File: src/rtl/vga_pkg.sv
// rtl/vga_pkg.sv - shared VGA frame constants and writer state encoding
package vga_pkg;

  localparam int H_ACTIVE_DEF     = 640;
  localparam int V_ACTIVE_DEF     = 480;
  localparam int ADDR_W_DEF       = 20;
  localparam int PIXEL_W_DEF      = 24;
  localparam int FRAME_PIXELS_DEF = H_ACTIVE_DEF * V_ACTIVE_DEF;

  typedef enum logic [1:0] {
    ST_IDLE   = 2'd0,
    ST_STREAM = 2'd1,
    ST_FILL   = 2'd2
  } writer_state_t;

  function automatic int frame_pixels(input int h_active, input int v_active);
    return h_active * v_active;
  endfunction

endpackage

File: src/rtl/vga_raster_counter.sv
// rtl/vga_raster_counter.sv - raster x/y and linear address counter with last-pixel flag
module vga_raster_counter
  import vga_pkg::*;
#(
  parameter int H_ACTIVE = H_ACTIVE_DEF,
  parameter int V_ACTIVE = V_ACTIVE_DEF,
  parameter int ADDR_W   = ADDR_W_DEF,
  parameter int XW       = $clog2(H_ACTIVE + 1),
  parameter int YW       = $clog2(V_ACTIVE + 1)
) (
  input  logic              clk,
  input  logic              reset_n,
  input  logic              clear,
  input  logic              enable,
  output logic [XW-1:0]     x,
  output logic [YW-1:0]     y,
  output logic [ADDR_W-1:0] address,
  output logic              last
);

  logic [XW-1:0]     base_x, next_x;
  logic [YW-1:0]     base_y, next_y;
  logic [ADDR_W-1:0] base_a, next_a;
  logic              base_last;

  // clear and enable together step to the pixel just after (0,0)
  always_comb begin
    base_x    = clear ? '0 : x;
    base_y    = clear ? '0 : y;
    base_a    = clear ? '0 : address;
    base_last = (base_x == XW'(H_ACTIVE - 1)) && (base_y == YW'(V_ACTIVE - 1));
    next_x    = base_x;
    next_y    = base_y;
    next_a    = base_a;
    if (enable) begin
      if (base_x == XW'(H_ACTIVE - 1)) begin
        next_x = '0;
        next_y = (base_y == YW'(V_ACTIVE - 1)) ? '0 : base_y + YW'(1);
      end else begin
        next_x = base_x + XW'(1);
      end
      next_a = base_last ? '0 : base_a + ADDR_W'(1);
    end
  end

  always_ff @(posedge clk or negedge reset_n) begin
    if (!reset_n) begin
      x       <= '0;
      y       <= '0;
      address <= '0;
    end else begin
      x       <= next_x;
      y       <= next_y;
      address <= next_a;
    end
  end

  assign last = (x == XW'(H_ACTIVE - 1)) && (y == YW'(V_ACTIVE - 1));

endmodule

File: src/rtl/vga_frame_writer.sv
// rtl/vga_frame_writer.sv - pixel stream and solid-fill writer for the frame buffer RAM
module vga_frame_writer
  import vga_pkg::*;
#(
  parameter int H_ACTIVE = H_ACTIVE_DEF,
  parameter int V_ACTIVE = V_ACTIVE_DEF,
  parameter int ADDR_W   = ADDR_W_DEF,
  parameter int PIXEL_W  = PIXEL_W_DEF
) (
  input  logic               clk,
  input  logic               reset_n,
  input  logic [PIXEL_W-1:0] in_pixel,
  input  logic               in_valid,
  input  logic               in_sof,
  output logic               in_ready,
  input  logic               fill_start,
  input  logic [PIXEL_W-1:0] fill_colour,
  output logic [ADDR_W-1:0]  write_address,
  output logic [PIXEL_W-1:0] write_data,
  output logic               write_enable,
  output logic               busy,
  output logic               frame_done,
  output logic               sof_error
);

  localparam int XW = $clog2(H_ACTIVE + 1);
  localparam int YW = $clog2(V_ACTIVE + 1);

  writer_state_t      state, state_d;
  logic               accept;
  logic               cnt_clear, cnt_enable, cnt_last;
  logic [XW-1:0]      cnt_x;
  logic [YW-1:0]      cnt_y;
  logic [ADDR_W-1:0]  cnt_address;
  logic               we_d, done_d, err_d, latch_fill;
  logic [ADDR_W-1:0]  addr_d;
  logic [PIXEL_W-1:0] data_d, fill_q;
  logic               unused_xy;

  assign accept    = in_valid && in_ready;
  assign unused_xy = ^{cnt_x, cnt_y};

  vga_raster_counter #(
    .H_ACTIVE (H_ACTIVE),
    .V_ACTIVE (V_ACTIVE),
    .ADDR_W   (ADDR_W),
    .XW       (XW),
    .YW       (YW)
  ) u_counter (
    .clk     (clk),
    .reset_n (reset_n),
    .clear   (cnt_clear),
    .enable  (cnt_enable),
    .x       (cnt_x),
    .y       (cnt_y),
    .address (cnt_address),
    .last    (cnt_last)
  );

  always_comb begin
    state_d    = state;
    cnt_clear  = 1'b0;
    cnt_enable = 1'b0;
    we_d       = 1'b0;
    addr_d     = cnt_address;
    data_d     = in_pixel;
    done_d     = 1'b0;
    err_d      = 1'b0;
    latch_fill = 1'b0;
    case (state)
      ST_IDLE: begin
        // a sof beat outranks a simultaneous fill request
        if (accept && in_sof) begin
          cnt_clear  = 1'b1;
          cnt_enable = 1'b1;
          we_d       = 1'b1;
          addr_d     = '0;
          state_d    = ST_STREAM;
        end else begin
          err_d = accept;
          if (fill_start) begin
            latch_fill = 1'b1;
            cnt_clear  = 1'b1;
            state_d    = ST_FILL;
          end
        end
      end
      ST_STREAM: begin
        if (accept) begin
          we_d       = 1'b1;
          cnt_enable = 1'b1;
          if (in_sof) begin
            err_d     = 1'b1;
            cnt_clear = 1'b1;
            addr_d    = '0;
          end else if (cnt_last) begin
            done_d  = 1'b1;
            state_d = ST_IDLE;
          end
        end
      end
      ST_FILL: begin
        we_d       = 1'b1;
        data_d     = fill_q;
        cnt_enable = 1'b1;
        if (cnt_last) begin
          done_d  = 1'b1;
          state_d = ST_IDLE;
        end
      end
      default: state_d = ST_IDLE;
    endcase
  end

  always_ff @(posedge clk or negedge reset_n) begin
    if (!reset_n) state <= ST_IDLE;
    else          state <= state_d;
  end

  always_ff @(posedge clk or negedge reset_n) begin
    if (!reset_n) begin
      in_ready      <= 1'b0;
      write_enable  <= 1'b0;
      write_address <= '0;
      write_data    <= '0;
      frame_done    <= 1'b0;
      sof_error     <= 1'b0;
      fill_q        <= '0;
    end else begin
      in_ready      <= (state_d != ST_FILL);
      write_enable  <= we_d;
      write_address <= addr_d;
      write_data    <= data_d;
      frame_done    <= done_d;
      sof_error     <= err_d;
      if (latch_fill) fill_q <= fill_colour;
    end
  end

  assign busy = (state != ST_IDLE);

endmodule
File: config.mk
export PLATFORM = ihp-sg13g2
export DESIGN_NAME = vga_frame_writer
export DESIGN_NICKNAME = d
export VERILOG_FILES = /design/src/rtl/vga_pkg.sv /design/src/rtl/vga_raster_counter.sv /design/src/rtl/vga_frame_writer.sv
export SDC_FILE = /design/constraint.sdc
export NUM_CORES = 1
export LEC_CHECK = 0
export BUFFER_PORTS_ARGS = -buffer_cell sg13g2_buf_2
export CAP_MARGIN = 10
export CORE_UTILIZATION = 56
export CTS_BUF_LIST = sg13g2_buf_8
export DETAILED_ROUTE_END_ITERATION = 10
export GPL_ROUTABILITY_DRIVEN = 0
export PLACE_DENSITY = 0.95
export SLEW_MARGIN = 20
export SYNTH_ARGS = -nofsm -noshare
export SYNTH_HDL_FRONTEND = slang
export SYNTH_SLANG_ARGS = --single-unit
File: constraint.sdc
create_clock -name clk -period 1.45 [get_ports clk]
set_input_delay 0.29 -clock clk [delete_from_list [all_inputs] [get_ports clk]]
set_output_delay 0.29 -clock clk [all_outputs]
set_load 0.02 [all_outputs]
Word level (Yosys, flattened, before mapping)
Cells that the tools add are included.
{ "totals": {"output_inout_bits": 49, "memories": 0, "inputBits": 53, "latchBits": 0, "elab_cells": 64, "mem_bits_ro": 0, "ff_bits": 113, "mem_bits_rw": 0} }
{ "classes": {"muxes": 37, "addsub": 3, "reduce_logical": 6, "div": 0, "order_cmp": 0, "n_eq_ne": 7, "shift": 0, "bitwise_logic": 0, "multipliers": 0} }
{ "ops": {"columns": ["cell", "n"], "rows": [
  ["20-bit two-way mux", 6],
  ["20-bit case mux with 2 select lines", 1],
  ["9-bit two-way mux", 4],
  ["10-bit two-way mux", 3],
  ["24-bit two-way mux", 1],
  ["20-bit by 1-bit adder with 20-bit output, second input constant", 1],
  ["10-bit equality test, second input constant", 2],
  ["9-bit equality test, second input constant", 2],
  ["1-bit two-way mux", 12],
  ["10-bit by 1-bit adder with 10-bit output, second input constant", 1],
  ["2-bit two-way mux", 5],
  ["9-bit by 1-bit adder with 9-bit output, second input constant", 1],
  ["1-bit case mux with 2 select lines", 3],
  ["2-bit case mux with 3 select lines", 1],
  ["1-bit logical AND", 4],
  ["1-bit case mux with 3 select lines", 1],
  ["2-bit by 1-bit equality test with 1-bit output, second input constant", 1],
  ["2-bit equality test, second input constant", 1],
  ["2-bit logical NOT", 1],
  ["2-bit inequality test, second input constant", 1],
  ["2-bit nonzero test", 1]
]} }

Depth between registers and ports, before layout
Gate-level depths: netlist (run 1).
{ "depth": {"word_depth": 9, "depth_mapped": 8, "mapped_depth_nobuf": 5} }

By module
From an unflattened synthesis (run 1), not the netlist that was laid out.
{ "unflattened": {"cells_unflattened": 390, "hier_area_um2": 8752.7} }
{ "by_module_without_submodules": {"columns": ["module", "cells_each", "n_inst", "seq_area_each_um2", "area_per_inst_um2"], "rows": [
  ["vga_frame_writer", 173, 1, 3625.2, 5067.6],
  ["vga_raster_counter", 217, 1, 1910.6, 3685.0]
]} }

Worst setup path after synthesis (run 1)
No wires, ideal clock.
{ "synth_timing": {"kind": "input -> register", "startpoint": "input port in_valid", "endpoint": "register u_counter.address[15]", "n_path_buf": 2, "setup_time_ns": 0.124, "cell_stages": 7, "arrival_time_ns": 1.106, "path_slack_ns": 0.220, "required_ns": 1.326, "path_cell_list": "nand3b_1 o21ai_1 buf_2 buf_2 and4_1 nand4_1 a21oi_1"} }
{ "synth_between": {"elab_chain_cells": 9, "word_cells_on_any_way": 17, "cone_classes": "add/sub: 1; eq/ne: 2; mux: 11; reduce/logical: 3"} }
{ "synth_rtl": {"columns": ["element", "line_no", "rtl"], "rows": [
  ["from (decl)", "vga_frame_writer.sv:13", "input logic in_valid,"],
  ["1-bit logical AND (*)", "vga_frame_writer.sv:40", "assign accept = in_valid && in_ready;"],
  ["parallel branches: the longest is 7 deep, another holds 20-bit by 1-bit adder with 20-bit output", null, null],
  ["20-bit two-way mux (*)", "vga_raster_counter.sv:35", "if (enable) begin"],
  ["via u_counter.next_a[15]", "vga_raster_counter.sv:23", "logic [ADDR_W-1:0] base_a, next_a;"],
  ["to (signal assigned)", "vga_raster_counter.sv:54", "address <= next_a;"],
  ["to (decl)", "vga_raster_counter.sv:17", "output logic [ADDR_W-1:0] address,"]
]} }
Mark *: on every way through the listed nets, which the timed path passes.
A chain may end at the register's enable or synchronous reset.

Final worst setup path (run 1)
{ "layout_timing": {"startpoint": "register state[1]", "endpoint": "register u_counter.address[16]"} }
{ "layout_between": {"elab_chain_cells": 7, "word_cells_on_any_way": 14, "cone_classes": "add/sub: 1; eq/ne: 4; mux: 7; reduce/logical: 2"} }
{ "layout_rtl": {"columns": ["element", "line_no", "rtl"], "rows": [
  ["from (decl)", "vga_frame_writer.sv:29", "writer_state_t state, state_d;"],
  ["from (signal assigned)", "vga_frame_writer.sv:117", "else state <= state_d;"],
  ["parallel branches: the longest is 6 deep, another holds 20-bit by 1-bit adder with 20-bit output", null, null],
  ["20-bit two-way mux (*)", "vga_raster_counter.sv:35", null],
  ["via u_counter.next_a[16]", "vga_raster_counter.sv:23", null]
]} }
Marks and branches as above.

==> flow_results.org, run 1 <==
** Flow run
- The tool flagged a number of max-cap violations equal to 0.

** Layout
- The library cell used most frequently in the layout, excluding fill and tap cells, is sg13g2_dfrbpq_1.
- Most used cells in the layout excluding fill and tap cells :: sg13g2_dfrbpq_1 (112), sg13g2_buf_2 (109), sg13g2_mux2_1 (51), sg13g2_buf_1 (51), sg13g2_buf_8 (49)
- After the last flow step, the layout net total stands at 645.
- Diode insertion count for antenna repair :: 0
- Measured on the finished design, the core utilization comes to 0.744.
- Of the cells placed in the final design, the portion with a size suffix greater than 1 is 0.278.
- From synthesis to final layout, the design area changed by 27.9%.

** Pwr
- The share of total power dissipated in the clock network is 0.463.
- Static leakage :: 346 nW
- Of the total power, combinational logic draws 0.013.
- Of the total power, the share spent switching nets is 0.157.
- The analysis attributes to net switching a power of between 1 and 1.5 mW.
- The share of total power dissipated in sequential elements is 0.524.
- The internal portion of the total power is around 6.7 mW.
- Worst-case vdd ir drop :: 0.00807 V
- Final total power :: 7.95 mW
- Power spread over the standard cell area amounts to 711 nW/um2.

** Clock tree
- The clock reaches the later pin of the worst-skew pair after 0.30 ns.
- Clock Pin Slew Worst Setup and Hold Paths :: 0.03 ns
- CTS tree :: done
- The clock passes through at most 3 buffers.
- TritonCTS Buffers :: 49
- Counting every sink on the clock net gives 113.
- H-Tree Level Count :: 5
- Root buffer cell :: sg13g2_buf_8

** Placed design
- Buffers added on ports :: 101
- OpenSTA, run right after detailed placement, puts the worst setup slack at -0.00227 ns.
- HPWL Detailed :: roughly 12000 um

** Synthesis
- Average size of a mapped cell :: between 20 and 25 um2
- Total standard cell area after synthesis :: 8740 um2
- For this run, the register share of the synthesized area comes to 0.633.
- Synthesis handed over a netlist of 400 instances.
- Count of state elements after synthesis :: 113
- Yosys cell types :: 30
- The number of nets handed over by synthesis was 453.
- Number of synthesis warnings :: 1

** STA
- Post-route setup slack :: roughly 0.015 ns
- On the final layout, the worst clock skew is ~0.011 ns.
- The max-fanout violation count was 1.
- The total count of max-transition violations in the final report came to 0.
- The count of endpoints failing hold in the final timing report came to 0.
- In this run the tightest slew margin relative to its limit is 0.885.
- Clock period minus final worst setup slack :: 1.43 ns
- For this run, the top clock speed supported by timing is 697 MHz.
- Of the available clock period, the critical path in the final layout requires 0.989.
- Tightest Pin Transition :: 0.289 ns
- Final setup violation count :: 0

** Detailed routing
- For this block, the routed nets add up to 20000 um of wire.
- Detailed routing placed a total of 6820 um of wire on Metal3.
- Dividing the detail-routed wire length by the instance count gives about 33 um.
- DRC Markers :: 0
- In this run the remaining antenna-violating nets after routing total 0.
- Metal2 wire length :: about 11000 um
- DR vias/cell :: 6.80
- Number of vias after detailed routing :: 4111
- Before antenna repair, the detailed router went through 4 iterations.
- In the detailed route, the total length drawn on Metal4 is 1740 um.
- Number of design-rule violations left by the first detailed-router iteration :: roughly 230
- The detailed router used layers up to and including Metal4.

** Die
- The flow inserted 0 tap cells.
- Starting utilization of the core area :: 0.581
- The floorplan step defined a die boundary enclosing 25600 um2.
- Number of top-level design ports :: 102
- The floorplan step set the die width to between 150 and 200 um.
- Row cnt :: 32
- Height of the die :: about 160 um
- Core region area :: 15000 um2

** Global routing
- In the global route stage, overall resource usage came out at 0.104.
- Total gr overflow :: 0
- The initial antenna violation count is 0.
- Entering global routing, the biggest net connects 17 pins.
- Wire length of the first global-routing pass :: 29900 um
- Number of global-route vias before repair :: 4021

** Setup path
- STA puts the critical path data required time at roughly 1.6 ns.
- Crit path max fanout :: 6
- Data arrival time of the critical path :: 1.60 ns
- Launching element type of the critical path :: flip-flop
- The worst setup path is of the reg2reg kind.
- The worst setup path is captured at a flip-flop.

** Hold path
- The path class of the tightest hold or removal check is in2reg.

** Status
- The run finished, with violations left.
- Violations in the final reports :: max-fanout violations
==> worst paths after layout <==
path / start / end / slack, ns / depth (start not counted)
max: state[1]$_DFF_PN0_ / u_counter.address[16]$_DFF_PN0_ / 0.02 / 7
min: fill_start / u_counter.address[19]$_DFF_PN0_ / 0.17 / 2
max reg2reg: state[1]$_DFF_PN0_ / u_counter.address[16]$_DFF_PN0_ / 0.02 / 7
min reg2reg: state[1]$_DFF_PN0_ / state[0]$_DFF_PN0_ / 0.30 / 1
max in group asynchronous: reset_n / write_data[7]$_DFF_PN0_ / 0.74 / 3
min in group asynchronous: reset_n / u_counter.y[7]$_DFF_PN0_ / 0.23 / 1
==> repair_timing <==
action / 4_1_cts / 5_1_grt
endpoints found under the setup margin: 0 / 30
resized for setup: 0 / 5
hold buffers: 0 / 0
setup buffers: 0 / 5
==> kinds of logic after synthesis <==
| kind of cell | Yosys count | share of synthesized area |
|---|---|---|
| XOR/XNOR | 18 | 0.0299 |
| AND/OR/NAND/NOR | 146 | 0.158 |
| multiplexers | 51 | 0.106 |
| buffers and inverters | 28 | 0.0266 |
| AO/OA/AOI/OAI | 44 | 0.0469 |
| flip-flops | 113 | 0.633 |
==> layout make-up <==
cell class,count,area (um2)
Clock buffer,49,1160
Clock inverter,15,81.6
Fill cell,529,3850
Sequential cell,113,5540
Inverter,7,38.1
Multi-Input combinational cell,259,2980
Timing Repair Buffer,162,1390
==> registers in the layout (all words and copies together) (netlist names) <==
name / flops
u_counter.address: 20
u_counter.y: 9
write_data: 24
state: 2
fill_q: 24
write_address: 20
sof_error: 1
u_counter.x: 10
in_ready: 1
write_enable: 1
frame_done: 1
==> cell usage after synthesis <==
master	count	area, um2
sg13g2_nand3_1	17	154
sg13g2_mux2_1	51	925
sg13g2_nor2_1	22	160
sg13g2_a221oi_1	1	14.5
sg13g2_dfrbpq_1	113	5540
sg13g2_buf_4	4	58.1
sg13g2_nor2b_2	2	25.4
sg13g2_xnor2_1	5	72.6
sg13g2_nand2b_1	7	63.5
sg13g2_xor2_1	13	189
sg13g2_a21o_1	1	12.7
sg13g2_and2_1	13	118
sg13g2_inv_1	7	38.1
sg13g2_or3_1	7	88.9
sg13g2_nor4_2	1	21.8
sg13g2_a22oi_1	1	10.8
sg13g2_nor2b_1	18	163
sg13g2_and3_1	3	38.1
sg13g2_or2_1	2	18.1
sg13g2_and4_2	1	16.3
sg13g2_and4_1	6	87.1
sg13g2_o21ai_1	21	191
sg13g2_nand4_1	14	152
sg13g2_nand2_1	26	189
sg13g2_nand3b_1	4	50.8
sg13g2_or3_2	1	14.5
sg13g2_buf_1	10	72.6
sg13g2_nor3_1	2	18.1
sg13g2_a21oi_1	20	181
sg13g2_buf_2	7	63.5
==> power by group through the flow <==
| stage | Clock, mW | Combinational (mW) | Sequential [mW] |
|---|---|---|---|
| after floorplan | 0 | 0.00165 | 4.20 |
| after global placement | 0 | 0.0973 | 4.20 |
| after detailed placement | 0 | 0.102 | 4.20 |
| after CTS | 3.67 | 0.107 | 4.16 |
| after global routing | 3.86 | 0.115 | 4.16 |
| final | 3.68 | 0.107 | 4.16 |
==> stage by stage <==
| step | setup TNS [ns] | cell area (um2) | hold WS, ns | std cells |
|---|---|---|---|---|
| final | 0 | 11200 | 0.172 | 605 |
| after global routing | -0.0651 | 11200 | 0.138 | 605 |
| after CTS | 0 | 11100 | 0.165 | 600 |
| after detailed placement | -0.00227 | 9890 | 0.289 | 536 |
| after global placement | 0 | 9890 | 0.281 | 536 |
| after floorplan | 0 | 8740 | 0.265 | 400 |
==> routing by layer <==
metal   up-vias  track usage
Metal2     1996        0.304
Metal5        -            0
Metal1     1886            -
Metal3      229        0.124
Metal4        0       0.0131
==> worst max-delay path, stage by stage, from the launching register on <==
cell and delay [ns]:
sg13g2_dfrbpq_2 0.20, sg13g2_nand3b_1 0.14, sg13g2_o21ai_1 0.20, sg13g2_buf_1 0.13, sg13g2_nand4_1 0.14, sg13g2_buf_1 0.19, sg13g2_o21ai_1 0.18, sg13g2_a21oi_1 0.12
Note: power is estimated with default switching activity, not from simulation.
==> run 2, diff against run 1 <==
--- a/config.mk
+++ b/config.mk
@@ -7,11 +7,14 @@
 export LEC_CHECK = 0
 export BUFFER_PORTS_ARGS = -buffer_cell sg13g2_buf_2
 export CAP_MARGIN = 10
-export CORE_UTILIZATION = 56
+export CELL_PAD_IN_SITES_DETAIL_PLACEMENT = 1
+export CELL_PAD_IN_SITES_GLOBAL_PLACEMENT = 2
+export CORE_UTILIZATION = 39
 export CTS_BUF_LIST = sg13g2_buf_8
 export DETAILED_ROUTE_END_ITERATION = 10
 export GPL_ROUTABILITY_DRIVEN = 0
-export PLACE_DENSITY = 0.95
+export GPL_TIMING_DRIVEN = 0
+export PLACE_DENSITY = 0.94
 export SLEW_MARGIN = 20
 export SYNTH_ARGS = -nofsm -noshare
 export SYNTH_HDL_FRONTEND = slang
==> run 2 against run 1 <==
Compared with the run above:
- the run still ends with max-fanout violations unresolved
- hold slack lost 0.011 ns
- die area grew 33%
- register-to-register slack gained 0.03 ns
- global-route usage shrank 2.6 points
- clock power is essentially flat
==> flow_results.org, run 2 (same netlist as run 1, synthesis figures left out) <==
** Detailed routing
- In this run, the number of DRC markers left after iteration 0 of detailed routing was 180.
- Routed Antenna Nets :: 0
- In the routed layout, each cell is associated on average with a via count of 6.04.
- First-pass iteration count of the detailed router :: 4
- Number of vias after detailed routing :: 3770
- Avg WL per Cell :: around 32 um
- Routed wire length :: 20300 um
- After detailed routing, the number of remaining DRC violations is 0.

** Setup path
- Critical R2R Launch :: u_counter.address[0]$_DFF_PN0_
- In this run the worst path has a maximum fanout of 6.
- Worst EP required :: 1.61 ns
- Setup slack on the worst flop-to-flop path :: 0.04 ns
- Tracing the worst setup path back leads to its startpoint at u_counter.address[0]$_DFF_PN0_.
- Endpoint type of the worst setup path :: flip-flop
- The critical path is of the reg2reg type.
- The worst setup path is launched from a flip-flop.
- STA puts the critical path data arrival time at approximately 1.6 ns.

** Status
- The flow ran to the end, but the final reports show violations.
- The final reports fail on max-fanout violations.

** Clock tree
- CTS tree :: done
- For the worst-skew pair, the clock arrives at the later sink with an insertion delay of 0.30 ns.
- H-Tree Level Count :: 5
- Root buffer cell :: sg13g2_buf_8
- The tree built by TritonCTS fans out to ~110 sinks.
- The clock passes through at most 3 buffers.
- The number of hold buffers added after CTS was 0.
- Buffers inserted during clock tree synthesis total 49.
- Clock Pin Slew Worst Setup and Hold Paths :: 0.02 ns

** STA
- The worst path needs 1.41 ns of the cycle, external delays included.
- Measured against its own limit, the worst slew margin works out to 0.874.
- Post-route setup slack :: 0.0445 ns
- Setup violations remaining at the end of the flow were counted as 0.
- The total count of max-transition violations in the final report came to 0.
- Max-fanout violation count :: 1
- The count of endpoints failing hold in the final timing report is 0.
- Summed over all failing endpoints, the final setup total negative slack is 0 ns.
- Setup repair after global routing missed its margin :: true
- Worst Skew :: between 0.005 and 0.006 ns
- Dividing the final minimum period by the clock period gives 0.969.
- Tightest Pin Transition :: 0.316 ns
- Derived from the worst setup path, the maximum achievable clock frequency is 712 MHz.

** Hold path
- The startpoint identified for the worst hold timing path is fill_start.
- The min-delay analysis places its worst path in the category in2reg.

** Layout
- Area Overhead vs Synth :: 32.1%
- Final #Nets :: 664
- Share of the core filled with cells :: 0.525
- In the layout the commonest cells are sg13g2_buf_2 (117), sg13g2_dfrbpq_1 (111), sg13g2_buf_8 (54).
- The library cell used most frequently in the layout, excluding fill and tap cells, is sg13g2_buf_2.
- Diode insertion count for antenna repair :: 0
- The largest registers in the layout are fill_q x24, write_data x24.
- Of the cells placed in the final design, the portion with a size suffix greater than 1 is 0.306.
- Count of filler cells inserted in the layout :: 1388
- Cell area after layout :: 11500 um2

** Die
- Horizontal die dimension :: 185 um
- Die area :: 34100 um2
- Num tapcells :: 0
- Core region area :: 22000 um2
- Pin placement for this block handled 102 I/O pins.
- The die is 185 um tall.
- Row generation in the floorplan step produced 39 rows.
- Starting utilization of the core area :: 0.397

** Placed design
- Instance area at placement :: 9900 um2
- Setup slack after placement :: -0.310 ns
- After legalization and detailed placement, the total HPWL measured 13700 um.
- Buffers added on ports :: 101

** Flow run
- Maxcap violations :: 0

** Global routing
- The first global-routing pass estimated 29700 um of wire.
- Global routing finished with a remaining overflow of 0.
- Number of global-route vias before repair :: 4019
- The initial antenna violation count came to 0.
- All-layer global routing usage :: 0.0779
- Entering global routing, the biggest net connects 17 pins.

** Pwr
- The worst-case IR drop observed on VDD is approximately 0.0052 V.
- For this design the static power due to leakage is ~680 nW.
- In this run the power density over the cells is 686 nW/um2.
==> run 2: cell types whose count changed in the layout (fill, tap and decap cells not counted) <==
cell / delta
sg13g2_buf_2: +8
sg13g2_buf_4: +7
sg13g2_buf_8: +5
sg13g2_buf_1: -3
sg13g2_buf_16: +2
sg13g2_dfrbpq_1: -1
sg13g2_dfrbpq_2: +1
==> run 2: area by class of cell <==
type | instances | area [um2] | area share
inverter | 7 | 38.1 | 0.00330
timing repair buffer | 160 | 1530 | 0.133
clock buffer | 49 | 1160 | 0.100
sequential | 113 | 5540 | 0.480
multi-input combinational | 259 | 2980 | 0.258
buffer | 21 | 216 | 0.0187
clock inverter | 15 | 81.6 | 0.00707
==> run 2: worst paths after layout <==
kind	depth (start not counted)	endpoint
min in group asynchronous	3	write_data[2]$_DFF_PN0_
max in group asynchronous	5	u_counter.y[7]$_DFF_PN0_
worst max register to register	7	u_counter.address[10]$_DFF_PN0_
worst min register to register	1	write_address[19]$_DFF_PN0_
worst max-delay path	7	u_counter.address[10]$_DFF_PN0_
worst min-delay path	2	u_counter.address[19]$_DFF_PN0_
==> run 2: power by group <==
group	total (mW)	switching [mW]	internal (mW)
Clock	3.65	1.16	2.50
Combinational	0.105	0.0614	0.0436
Sequential	4.16	0	4.16
==> run 2: per-stage QoR <==
| stage | std cells | hold WS (ns) | total power, mW |
|---|---|---|---|
| 2_1_floorplan | 400 | 0.265 | 4.20 |
| 3_3_place_gp | 501 | 0.275 | 4.29 |
| 3_5_place_dp | 534 | 0.277 | 4.30 |
| 4_1_cts | 604 | 0.160 | 7.95 |
| 5_1_grt | 624 | 0.136 | 8.13 |
| 6_report | 624 | 0.160 | 7.92 |
==> run 2: critical path, cell delays in order (launching register included) <==
cell	delay, ns
sg13g2_dfrbpq_1	0.21
sg13g2_and2_1	0.18
sg13g2_and4_1	0.19
sg13g2_buf_2	0.13
sg13g2_nand4_1	0.19
sg13g2_buf_4	0.14
sg13g2_or3_1	0.15
sg13g2_a21oi_1	0.08
==> run 2: timing repair <==
action / in CTS / in global routing
pin swaps: 2 / 14
cloned: 0 / 0
resized for setup: 17 / 15
setup buffers: 6 / 20
endpoints found under the setup margin: 39 / 52
==> run 2: metal layers <==
metal	share of wire	vias to the layer above	wire, um	track usage
Metal5	0	-	0	0
Metal4	0.020	0	415	0
Metal3	0.40	54	8190	0.115
Metal2	0.58	1792	11700	0.206
Metal1	-	1924	-	-
==> run 3, diff against run 2 <==
--- a/config.mk
+++ b/config.mk
@@ -5,6 +5,7 @@
 export SDC_FILE = /design/constraint.sdc
 export NUM_CORES = 1
 export LEC_CHECK = 0
+export ABC_AREA = 1
 export BUFFER_PORTS_ARGS = -buffer_cell sg13g2_buf_2
 export CAP_MARGIN = 10
 export CELL_PAD_IN_SITES_DETAIL_PLACEMENT = 1
@@ -14,7 +15,7 @@
 export DETAILED_ROUTE_END_ITERATION = 10
 export GPL_ROUTABILITY_DRIVEN = 0
 export GPL_TIMING_DRIVEN = 0
-export PLACE_DENSITY = 0.94
+export PLACE_DENSITY = 0.95
 export SLEW_MARGIN = 20
 export SYNTH_ARGS = -nofsm -noshare
 export SYNTH_HDL_FRONTEND = slang
==> run 3 against run 2 <==
Compared with the run above:
- the run ends with max-fanout violations, negative setup slack unresolved
- cell count grew 24%
- clock skew is 0.0058 ns higher
- sequential share of layout area down 4.3 points
- highest routed layer unchanged
- non-clock buffer count grew 76
==> flow_results.org, run 3 <==
** Synthesis
- Largest cells by area after synthesis :: sg13g2_dfrbpq_1 (62%), sg13g2_mux2_1 (9.7%), sg13g2_nor2_1 (4.9%)
- Mapped Nets :: 515
- Predominant post-synthesis flop cell :: sg13g2_dfrbpq_1
- Most repeated cell in the gate-level netlist after synthesis :: sg13g2_dfrbpq_1
- Leading post-synthesis cells by instance count :: sg13g2_dfrbpq_1 (113), sg13g2_nor2_1 (61), sg13g2_inv_1 (58)
- The synthesized design contains roughly 110 register bits.
- Of all cell types, the one taking the most synthesized area is sg13g2_dfrbpq_1.
- Total standard cell area after synthesis :: 8980 um2
- Averaged over all synthesized cells, the footprint is approximately 19 um2.
- After technology mapping, the gate count stands at approximately 460.
- Top cell type's share of synthesized area :: 0.616
- Yosys cell types :: 30
- Number of synthesis warnings :: 1
- Sequential element share of the synthesized area :: 0.616

** STA
- Clock period minus final worst setup slack :: 1.77 ns
- Post-route setup slack :: -0.324 ns
- Worst max-slew margin expressed relative to the limit :: 0.893
- Setup repair after global routing missed its margin :: true
- Of the available clock period, the critical path in the final layout requires 1.22.
- Final TNS setup :: -5.97 ns
- The max-fanout violation count is 1.
- Worst Skew :: 0.0114 ns
- Worst-case hold slack :: 0.181 ns
- Tightest Pin Transition :: approximately 0.27 ns
- Setup violations remaining at the end of the flow were counted as 34.
- The total count of max-transition violations in the final report is 0.
- Total count of hold-check failures in the final report :: 0
- Derived from the worst setup path, the maximum achievable clock frequency is approximately 560 MHz.

** Layout
- At the end of the flow the core is filled with cells to 0.569.
- The repair_antennas step left the layout with diodes totalling 0.
- Most used cells in the layout excluding fill and tap cells :: sg13g2_buf_2 (128), sg13g2_buf_1 (112), sg13g2_dfrbpq_1 (110)
- From synthesis to final layout, the design area changed by 41.2%.
- The net count of the finished layout is 811.
- Excluding fillers, the count of instances in the completed layout stands at 771.
- The largest registers in the layout are fill_q x24, write_data x24.
- Leaving out fill and tap cells, the most frequent cell in the layout is sg13g2_buf_2.
- Cell area after layout :: 12700 um2
- Proportion of layout cells with a drive suffix above 1 :: 0.357

** Placed design
- Detailed placement ended at an HPWL of 15100 um.
- Buffers added on ports :: 101
- Instance area at placement :: 10100 um2
- In this run, placement finished with an instance count of 592.
- Setup slack after placement :: -0.941 ns

** Setup path
- The critical path goes through buf_1 -> nand2_2 -> buf_8 -> nor2b_2 -> nand2_2 -> buf_2 -> nand2_2 -> buf_8 -> nor2_2 -> nand2_2 -> nor2_2 -> nand2_2 -> nor2_2 -> nand4_1 -> xnor2_1 -> nor2_1.
- The number of buffers and inverters on the critical path is 4.
- Setup slack on the worst reg-to-reg path comes out at -0.32 ns.
- Among cell families on the critical path, the largest total delay comes from simple AND/OR/NAND/NOR gates.
- The slowest stage of the critical path is the sg13g2_dfrbpq_2 cell.
- Worst EP required :: 1.63 ns
- The worst register-to-register path has a depth of 16.
- The critical path ends at u_counter.x[9]$_DFF_PN0_.
- The worst setup path is captured at a flip-flop.
- Launching element type of the critical path :: flip-flop
- Along the worst path, the maximum fanout reaches 6.
- The critical path starts at state[1]$_DFF_PN0_.
- By startpoint and endpoint, the worst setup path is classified as reg2reg.
- In this run the number of cells on the critical path is 16.
- At the worst endpoint, the arrival time is 1.95 ns.
- The cell that appears most often on the critical path is sg13g2_nand2_2.
- In this design, the stage delay of the slowest critical-path cell is 0.20 ns.
- Capture instance of the worst register-to-register path :: u_counter.x[9]$_DFF_PN0_
- Critical R2R Launch :: state[1]$_DFF_PN0_

** Global routing
- Entering global routing, the biggest net connects 17 pins.
- Wire length of the first global-routing pass :: 35400 um
- Number of antenna violations at the first check in global routing :: 0
- In the global route stage, overall resource usage came out at 0.0912.
- The via count of the first global-routing pass came to 4633.
- For this run the aggregate overflow at the end of global routing stands at 0.

** Clock tree
- For the worst-skew pair, the clock arrives at the later sink with an insertion delay of 0.30 ns.
- After clock tree synthesis, the clock-pin slew on the worst setup and hold paths is 0.02 ns.
- Clock tree synthesis inserted a total of 49 buffers.
- The clock passes through at most 3 buffers.
- Root buffer cell :: sg13g2_buf_8
- H-Tree Level Count :: 5
- CTS saw about 110 sinks.
- Count of hold buffers inserted by post-cts repair :: 0
- CTS tree :: done

** Detailed routing
- Detailed routing inserted a total of between 4000 and 5000 vias.
- The detailed router finished its first iteration with slightly below 200 violations.
- Routed wire length :: between 20000 and 25000 um
- DR vias/cell :: 5.86
- For this run, design rule violations remaining after detail routing come to 0.
- Once detail routing completed, the nets flagged for antenna violations numbered 0.
- For this run, the detailed router's first-pass iteration total came to 4.
- Dividing the detail-routed wire length by the instance count gives 31.9 um.

** Flow run
- Maxcap violations :: 0

** Die
- The design received a total of 0 well taps at floorplan.
- Die area :: 34900 um2
- 102 I/O pins were placed.
- Measured along the y axis, the die boundary spans 187 um.
- In this run the horizontal extent of the chip is 187 um.
- Core region area :: 22300 um2
- The initial utilization of the core area, before any placement, comes to 0.403.
- Row cnt :: 39

** Hold path
- Hold Crit Start :: in_pixel[9]
- Worst hold-check path type :: in2reg

** Status
- Status :: finished with violations
- Violations in the final reports :: max-fanout violations, negative setup slack

** Pwr
- Worst-case vdd ir drop :: 0.00801 V
- Final total power :: 12.0 mW
- For this design the static power due to leakage is 610 nW.
- Power per unit of standard cell area :: 943 nW/um2
[run 3: cell count changes after synthesis, sizes merged, moves of 16 or more]
cell	before	now
o21ai	21	5
nor3	2	26
nor2	22	67
nand2	26	47
inv	7	59
[run 3: timing repair]
item                                   4_1_cts  5_1_grt
setup endpoints to repair                   57       64
endpoints found under the hold margin        0        0
gates resized for setup                     75       32
setup buffers                               97       38
pin swaps                                   36       47
[run 3: how the worst min path moves through the flow]
stage | depth (start not counted) | end
final | 2 | write_data[9]$_DFF_PN0_
after detailed placement | 2 | write_address[19]$_DFF_PN0_
after global placement | 2 | write_address[19]$_DFF_PN0_
after floorplan | 2 | write_address[19]$_DFF_PN0_
after global routing | 2 | write_data[9]$_DFF_PN0_
after CTS | 2 | write_data[9]$_DFF_PN0_
[run 3: layout make-up]
cell class	count	area [um2]
fill	1443	9600
multi-input combinational	278	3200
clock inverter	15	81.6
sequential	113	5540
buffer	9	105
inverter	59	348
timing repair buffer	248	2260
clock buffer	49	1160
[run 3: routing by layer]
metal   routed length, um  global-route usage  vias up
Metal1                  -                   -     2232
Metal3              10100               0.131      128
Metal5                  0                   0        -
Metal4                999             0.00296        0
Metal2              13500               0.244     2158
[run 3: cell families after synthesis]
logic type	count (synthesis)	synth area share
AND/OR/NAND/NOR	192	0.191
AO/OA/AOI/OAI	27	0.0295
buffers and inverters	71	0.0485
XOR/XNOR	11	0.0178
multiplexers	48	0.0970
flip-flops	113	0.616
[run 3: where the power goes]
group | switching (mW) | internal (mW)
sequential | 0.286 | 5.55
combinational | 1.22 | 1.22
clock | 1.19 | 2.50
total | 2.69 | 9.27
[run 3: worst reg2reg max path, delay by kind of cell, from the launching register on]
family	cells	stage delay, ns
buf+inv	4	0.37
xor+xnor	1	0.13
simple gates	11	0.94
flops	1	0.20
